File: config.mk
export PLATFORM = ihp-sg13g2
export DESIGN_NAME = instruction_fetch_unit
export DESIGN_NICKNAME = d
export VERILOG_FILES = /design/src/rtl/instruction_fetch_unit.sv
export SDC_FILE = /design/constraint.sdc
export NUM_CORES = 1
export LEC_CHECK = 0
export ABC_AREA = 1
export BUFFER_PORTS_ARGS = -buffer_cell sg13g2_buf_2
export CELL_PAD_IN_SITES_DETAIL_PLACEMENT = 2
export CELL_PAD_IN_SITES_GLOBAL_PLACEMENT = 2
export CORE_MARGIN = 22
export CORE_UTILIZATION = 30
export DETAILED_ROUTE_END_ITERATION = 10
export HOLD_SLACK_MARGIN = 0.12
export PLACE_DENSITY_LB_ADDON = 0.1
export SETUP_SLACK_MARGIN = 0.1
export SLEW_MARGIN = 20
export SYNTH_ARGS = -nofsm -noshare
export SYNTH_HDL_FRONTEND = slang
export SYNTH_SLANG_ARGS = --single-unit
File: constraint.sdc
create_clock -name clk_i -period 3.4 [get_ports clk_i]
set_input_delay 0.17 -clock clk_i [delete_from_list [all_inputs] [get_ports clk_i]]
set_output_delay 0.17 -clock clk_i [all_outputs]
set_load 0.005 [all_outputs]
File: src/rtl/instruction_fetch_unit.sv
// Fetch stage: FETCH -> WAIT (imem handshake) -> ISSUE (hold until commit) -> next PC; HALT is terminal.
// Latency: inst_valid two cycles after FETCH entry with zero-wait imem; imem stalls extend WAIT up to TIMEOUT cycles.
module instruction_fetch_unit #(
  parameter logic [31:0] RESET_PC = 32'h0000_0000,
  parameter int unsigned TIMEOUT  = 16,
  parameter int unsigned CNT_W    = 5
) (
  input  logic        clk_i,
  input  logic        rst_ni,
  output logic        imem_req_o,
  output logic [31:0] imem_addr_o,
  input  logic        imem_ready_i,
  input  logic [31:0] imem_rdata_i,
  output logic [31:0] inst_o,
  output logic        inst_valid_o,
  output logic [31:0] pc_o,
  input  logic        commit_i,
  input  logic        is_jal_i,
  input  logic        is_jalr_i,
  input  logic        branch_i,
  input  logic        branch_taken_i,
  input  logic [31:0] imm_i,
  input  logic [31:0] alu_result_i,
  input  logic        halt_req_i,
  output logic        halted_o,
  output logic        fault_o
);

  localparam logic [1:0] S_FETCH = 2'd0;
  localparam logic [1:0] S_WAIT  = 2'd1;
  localparam logic [1:0] S_ISSUE = 2'd2;
  localparam logic [1:0] S_HALT  = 2'd3;

  localparam logic [CNT_W-1:0] CNT_LAST = CNT_W'(TIMEOUT - 1);
  localparam logic [CNT_W-1:0] CNT_ONE  = CNT_W'(1);

  logic [1:0]       state_q, state_d;
  logic [31:0]      pc_q, pc_d;
  logic [31:0]      inst_q, inst_d;
  logic             inst_valid_q, inst_valid_d;
  logic             imem_req_q, imem_req_d;
  logic             halted_q, halted_d;
  logic             fault_q, fault_d;
  logic [CNT_W-1:0] wait_cnt_q, wait_cnt_d;
  logic [31:0]      next_pc;

  always_comb begin
    if (is_jalr_i)                       next_pc = {alu_result_i[31:1], 1'b0};
    else if (is_jal_i)                   next_pc = pc_q + imm_i;
    else if (branch_i && branch_taken_i) next_pc = pc_q + imm_i;
    else                                 next_pc = pc_q + 32'd4;
  end

  always_comb begin
    state_d      = state_q;
    pc_d         = pc_q;
    inst_d       = inst_q;
    inst_valid_d = inst_valid_q;
    imem_req_d   = imem_req_q;
    halted_d     = halted_q;
    fault_d      = fault_q;
    wait_cnt_d   = wait_cnt_q;
    case (state_q)
      S_FETCH: begin
        if (pc_q[1:0] != 2'b00) begin
          state_d    = S_HALT;
          fault_d    = 1'b1;
          halted_d   = 1'b1;
          imem_req_d = 1'b0;
        end else begin
          state_d    = S_WAIT;
          wait_cnt_d = '0;
          imem_req_d = 1'b1;
        end
      end
      S_WAIT: begin
        if (imem_ready_i) begin
          state_d      = S_ISSUE;
          inst_d       = imem_rdata_i;
          inst_valid_d = 1'b1;
          imem_req_d   = 1'b0;
        end else if (wait_cnt_q == CNT_LAST) begin
          state_d    = S_HALT;
          fault_d    = 1'b1;
          halted_d   = 1'b1;
          imem_req_d = 1'b0;
        end else begin
          wait_cnt_d = wait_cnt_q + CNT_ONE;
        end
      end
      S_ISSUE: begin
        if (commit_i) begin
          inst_valid_d = 1'b0;
          if (halt_req_i) begin
            state_d  = S_HALT;
            halted_d = 1'b1;
          end else begin
            state_d    = S_FETCH;
            pc_d       = next_pc;
            // Request is registered, so raise it now unless FETCH will fault on this PC.
            imem_req_d = (next_pc[1:0] == 2'b00);
          end
        end
      end
      default: begin
        imem_req_d   = 1'b0;
        inst_valid_d = 1'b0;
      end
    endcase
  end

  always_ff @(posedge clk_i or negedge rst_ni) begin
    if (!rst_ni) begin
      state_q      <= S_FETCH;
      pc_q         <= RESET_PC;
      inst_q       <= '0;
      inst_valid_q <= 1'b0;
      imem_req_q   <= 1'b0;
      halted_q     <= 1'b0;
      fault_q      <= 1'b0;
      wait_cnt_q   <= '0;
    end else begin
      state_q      <= state_d;
      pc_q         <= pc_d;
      inst_q       <= inst_d;
      inst_valid_q <= inst_valid_d;
      imem_req_q   <= imem_req_d;
      halted_q     <= halted_d;
      fault_q      <= fault_d;
      wait_cnt_q   <= wait_cnt_d;
    end
  end

  assign imem_req_o   = imem_req_q;
  assign imem_addr_o  = pc_q;
  assign inst_o       = inst_q;
  assign inst_valid_o = inst_valid_q;
  assign pc_o         = pc_q;
  assign halted_o     = halted_q;
  assign fault_o      = fault_q;

endmodule

==> After elaboration in Yosys (flattened, before gate mapping) <==
Index checks and enable logic that the tools add are counted.
{ "classes": {"add_sub_neg": 3, "n_eq_ne": 13, "mux": 29, "bitwise": 2, "reduce_logical": 14} }
{ "op_table": {"columns": ["op", "count"], "rows": [
  ["32-bit two-way mux", 3],
  ["32-bit by 3-bit adder with 32-bit output (second input constant)", 1],
  ["32-bit adder", 1],
  ["2-bit != test (second input constant)", 9],
  ["5-bit two-way mux", 3],
  ["1-bit two-way mux", 12],
  ["3-bit AND reduction", 4],
  ["2-bit two-way mux", 5],
  ["5-bit case mux with 2 select lines", 1],
  ["1-bit case mux with 3 select lines", 3],
  ["4-bit AND reduction", 2],
  ["2-bit case mux with 3 select lines", 1],
  ["6-bit AND reduction", 1],
  ["5-bit by 1-bit adder with 5-bit output (second input constant)", 1],
  ["5-bit by 4-bit equality test with 1-bit output (second input constant)", 1],
  ["2-bit logical NOT", 2],
  ["2-bit nonzero test", 2],
  ["3-bit != test (second input constant)", 1],
  ["3-bit nonzero test", 1],
  ["2-bit by 1-bit equality test with 1-bit output (second input constant)", 1],
  ["2-bit equality test (second input constant)", 1],
  ["1-bit inverter", 2],
  ["1-bit case mux with 2 select lines", 1],
  ["2-bit AND reduction", 1],
  ["1-bit logical AND", 1]
]} }
{ "totals": {"regBits": 75, "inputBits": 105, "output_inout_bits": 100, "wordCells": 69} }

==> Longest topological paths before layout <==
{ "depth": {"ltp_word": 8, "depth_mapped": 49, "ltp_nobuf": 49} }

==> Worst setup path after synthesis <==
OpenSTA, ideal clock, no wires.
{ "synth_path": {"kind": "register -> register", "start": "register pc_q[2] (netlist: imem_addr_o[2])", "end": "register pc_q[31] (netlist: imem_addr_o[31])", "arrival_time_ns": 2.757, "slack_ns": 0.524, "stages_incl_launch_ff": 50, "n_path_buf": 0, "synth_period_minus_slack_ns": 2.876, "cell_sequence": "dfrbpq_1 -> inv_2 -> nor3_2 -> inv_2 -> nor2_2 -> inv_2 -> nor2_2 -> inv_2 -> nor2_2 -> inv_2 -> nor2_2 -> inv_2 -> nor2_2 -> nand2_2 -> nor2_2 -> inv_2 -> nor2_2 -> inv_2 -> (+14 left out) -> nor2_2 -> inv_2 -> nor2_2 -> inv_2 -> nor2_2 -> nand4_1 -> nor2_2 -> nand2_2 -> inv_2 -> nand2_2 -> nor2_2 -> nand2_2 -> inv_2 -> a21oi_2 -> a21oi_2 -> nand2_1 -> nand2_1 -> nand2_1"} }
{ "synth_via": {"elab_chain_cells": 4, "word_cells_on_any_way": 5, "cone_classes": "add/sub (2); mux (3)"} }
{ "synth_rtl": {"columns": ["item", "line", "source"], "rows": [
  ["start: declaration", "38", "logic [31:0] pc_q, pc_d;"],
  ["start signal: assignment", "124", "pc_q <= pc_d;"],
  ["32-bit by 3-bit adder with 32-bit output or 32-bit adder (tied branches)", "51, 49, 50", null],
  ["32-bit two-way mux", "50", "else if (branch_i && branch_taken_i) next_pc = pc_q + imm_i;"],
  ["32-bit two-way mux (*)", "49", "else if (is_jal_i) next_pc = pc_q + imm_i;"],
  ["32-bit two-way mux (*)", "48", "if (is_jalr_i) next_pc = {alu_result_i[31:1], 1'b0};"]
]} }
Every way passes the cells marked *; elsewhere a longest branch is shown, timed or not.
A chain may end at the register's enable or synchronous reset.

==> Worst setup path in the final report <==
{ "layout_path": {"start": "register pc_q[4] (netlist: imem_addr_o[4])", "end": "register pc_q[5] (netlist: imem_addr_o[5])"} }
Same word-level chain as after synthesis.

==> flow_metrics.tcl <==
set metrics [dict create \
    run_status "finished, violations left" \
    violations "max-fanout violations, negative setup slack" \
    die_w_um 226 \
    syn_area_per_cell_um2 12.2 \
    finalCritPeriodShare 1.11 \
    drc_errors 0 \
    p_leak_nw 1170 \
    ant_nets 0 \
    fmax_ghz 0.264 \
    insertion_delay_ps 300 \
    gp_congestion 0.569 \
    critPathKind "reg2reg" \
    initial_core_util 0.308 \
    fp.dieH_um 226 \
    slew_headroom 0.835 \
    critical_path_arrival_ps 3940 \
    final_nets 1323 \
    regArea_mm2 0.00368 \
    reg2reg_depth 45 \
    ys_ff_latch 75 \
    drv_fanout 1 \
    design.die.area_mm2 0.0510 \
    final_common_cell "buf_2" \
    viasPerCell 5.30 \
    drive_above_1_share 0.245 \
    synth_cell_type_count 26 \
    path_common_cell "buf_1" \
    yosysTopAreaCell "dfrbpq_1" \
    crit_required_ps 3560 \
    synth_area_leaders "dfrbpq_1 37%, nand2_1 11%, a21oi_1 9.1%" \
    worst_setup_path_end_kind "flop" \
    placed_cell_area_mm2 0.0117 \
    multiInputGateArea_mm2 0.00516 \
    fin_area_mm2 0.0145 \
    grt_setup_unrepaired "true" \
    finClkSkew_ps 3.65 \
    syn_to_final_growth_pct 46.1 \
    clkTransAtPathRegs_ps 30 \
    clock-sinks 75 \
    report.final.slew_viol_count 0 \
    antenna_found_initial 0 \
    slowest_delay_ps 200 \
    drt-wirelength-per-cell_um 28.4 \
    max-cap-violations 0 \
    drtIter0Drc 226 \
    boundaryPins 205 \
    antennaDiodeCount 0 \
    final_cell_mix "208 x buf_2, 172 x buf_1, 132 x nand2_1" \
    grt_pass1_vias 6630 \
    grt_max_degree 17 \
    hold_class "in2reg" \
    ys_seq_area_frac 0.370 \
    yosys_warnings 1 \
    holdPathStages 4 \
    worst-path-max-fanout 3 \
    grt_pass1_wl_um 46900 \
    crit_path_top_delay_cell "dfrbpq_2" \
    tightest_slew_ps 414 \
    synthCells 816 \
    wl_um 34600 \
    dp_hpwl_um 24300 \
    fin_ws_ps -388 \
    reg2reg_slack_ps -390 \
    cts_tree "done" \
    powerDensity_mw_per_mm2 345 \
    overflow 0 \
    finalCriticalPeriod_ps 3790 \
    firstDrtPassIters 4 \
    clk_path_buf_depth 2 \
    finalHoldViolCount 0 \
    startpoint_type "flop" \
    cts-buffers-inserted 17 \
    row_count 47 \
    cts_root_buffer "buf_8" \
    fin_total_pwr_mw 5.00 \
    grt_use_total 0.0805 \
    finalSetupViolations 3 \
    dr_total_vias 6476 \
    ys.flop_type "dfrbpq_1" \
    synth_area_mm2 0.00992 \
    core_area_mm2 0.0322 \
    pre_cts_slack_ps 26.4 \
    htree_num_levels 4 \
    worst_ir_drop_vdd_v 0.00717 \
    numPortBuffers 203 \
    synth_top_area_frac 0.370 \
    postSynthNetCount 921 \
    fillers 2276 \
    taps 0 \
]
-- metal layers --
| metal | vias up | wire (um) | global-route usage |
|---|---|---|---|
| Metal2 | 2952 | 19600 | 0.198 |
| Metal3 | 80 | 14500 | 0.131 |
| Metal1 | 3444 | - | - |
| Metal4 | 0 | 574 | 0 |
| Metal5 | - | 0 | 0 |
-- cell families after synthesis --
group | Yosys count | synth area share
buffers and inverters | 189 | 0.118
AOI/OAI and AO/OA | 171 | 0.160
DFF | 75 | 0.370
xor gates and xnor gates | 7 | 0.0102
muxes | 32 | 0.0585
and+or+nand+nor | 342 | 0.283
-- registers in the layout (all words and copies together) (netlist names) --
signal / flops
wait_cnt_q: 5
fault_o: 1
inst_valid_o: 1
state_q: 2
halted_o: 1
inst_o: 32
imem_req_o: 1
imem_addr_o: 32
-- area by class of cell --
type | count | area share
clock buffer | 17 | 0.0517
clock inverter | 5 | 0.00188
inverter | 133 | 0.0533
multi-input combinational | 552 | 0.356
sequential | 75 | 0.254
timing repair buffer | 439 | 0.283
-- path summary, 6_finish.rpt --
kind                                  start              end
max                          imem_addr_o[4]   imem_addr_o[5]
min                        alu_result_i[20]  imem_addr_o[20]
max reg2reg                  imem_addr_o[4]   imem_addr_o[5]
min reg2reg                   wait_cnt_q[4]    wait_cnt_q[4]
max in group asynchronous            rst_ni   imem_addr_o[6]
min in group asynchronous            rst_ni       inst_o[26]
-- critical path, delay by kind of cell, from the launching register on --
kind	cells	cell delay, ps
buffers and inverters	40	3030
AND/OR/NAND/NOR	3	270
flip-flops	1	200
AO/OA/AOI/OAI	2	180
-- where the power goes --
group	internal [mW]	switching, mW
registers	1.74	0.231
logic	0.914	1.07
clock network	0.708	0.330
-- through the flow --
stage / hold slack, ps / cells / utilization / setup TNS [ps]
detailed placement: 269 / 1007 / 0.362 / 0
finish: 134 / 1221 / 0.450 / -553
floorplan: 246 / 816 / - / 0
CTS: 121 / 1094 / 0.417 / 0
global placement: 258 / 1007 / 0.362 / 0
global route: 134 / 1221 / 0.450 / -3370
-- cells in the mapped netlist, types with 3 or more instances --
library cell / count
a21o_1: 4
a21oi_1: 99
a22oi_1: 4
and2_1: 6
buf_1: 54
dfrbpq_1: 75
inv_1: 113
inv_2: 20
mux2_1: 32
nand2_1: 148
nand2_2: 4
nand2b_1: 35
nand3_1: 55
nand3b_1: 5
nand4_1: 5
nor2_1: 58
nor2_2: 19
nor2b_1: 4
o21ai_1: 62
xnor2_1: 3
xor2_1: 4
-- what timing repair did --
item	CTS	global route
hold endpoints to repair	60	1
endpoints found under the setup margin	3	7
setup buffers	7	126
hold buffers	58	1
pin swaps	1	19
resized for setup	3	30
Note: power is estimated with default switching activity, not from simulation.
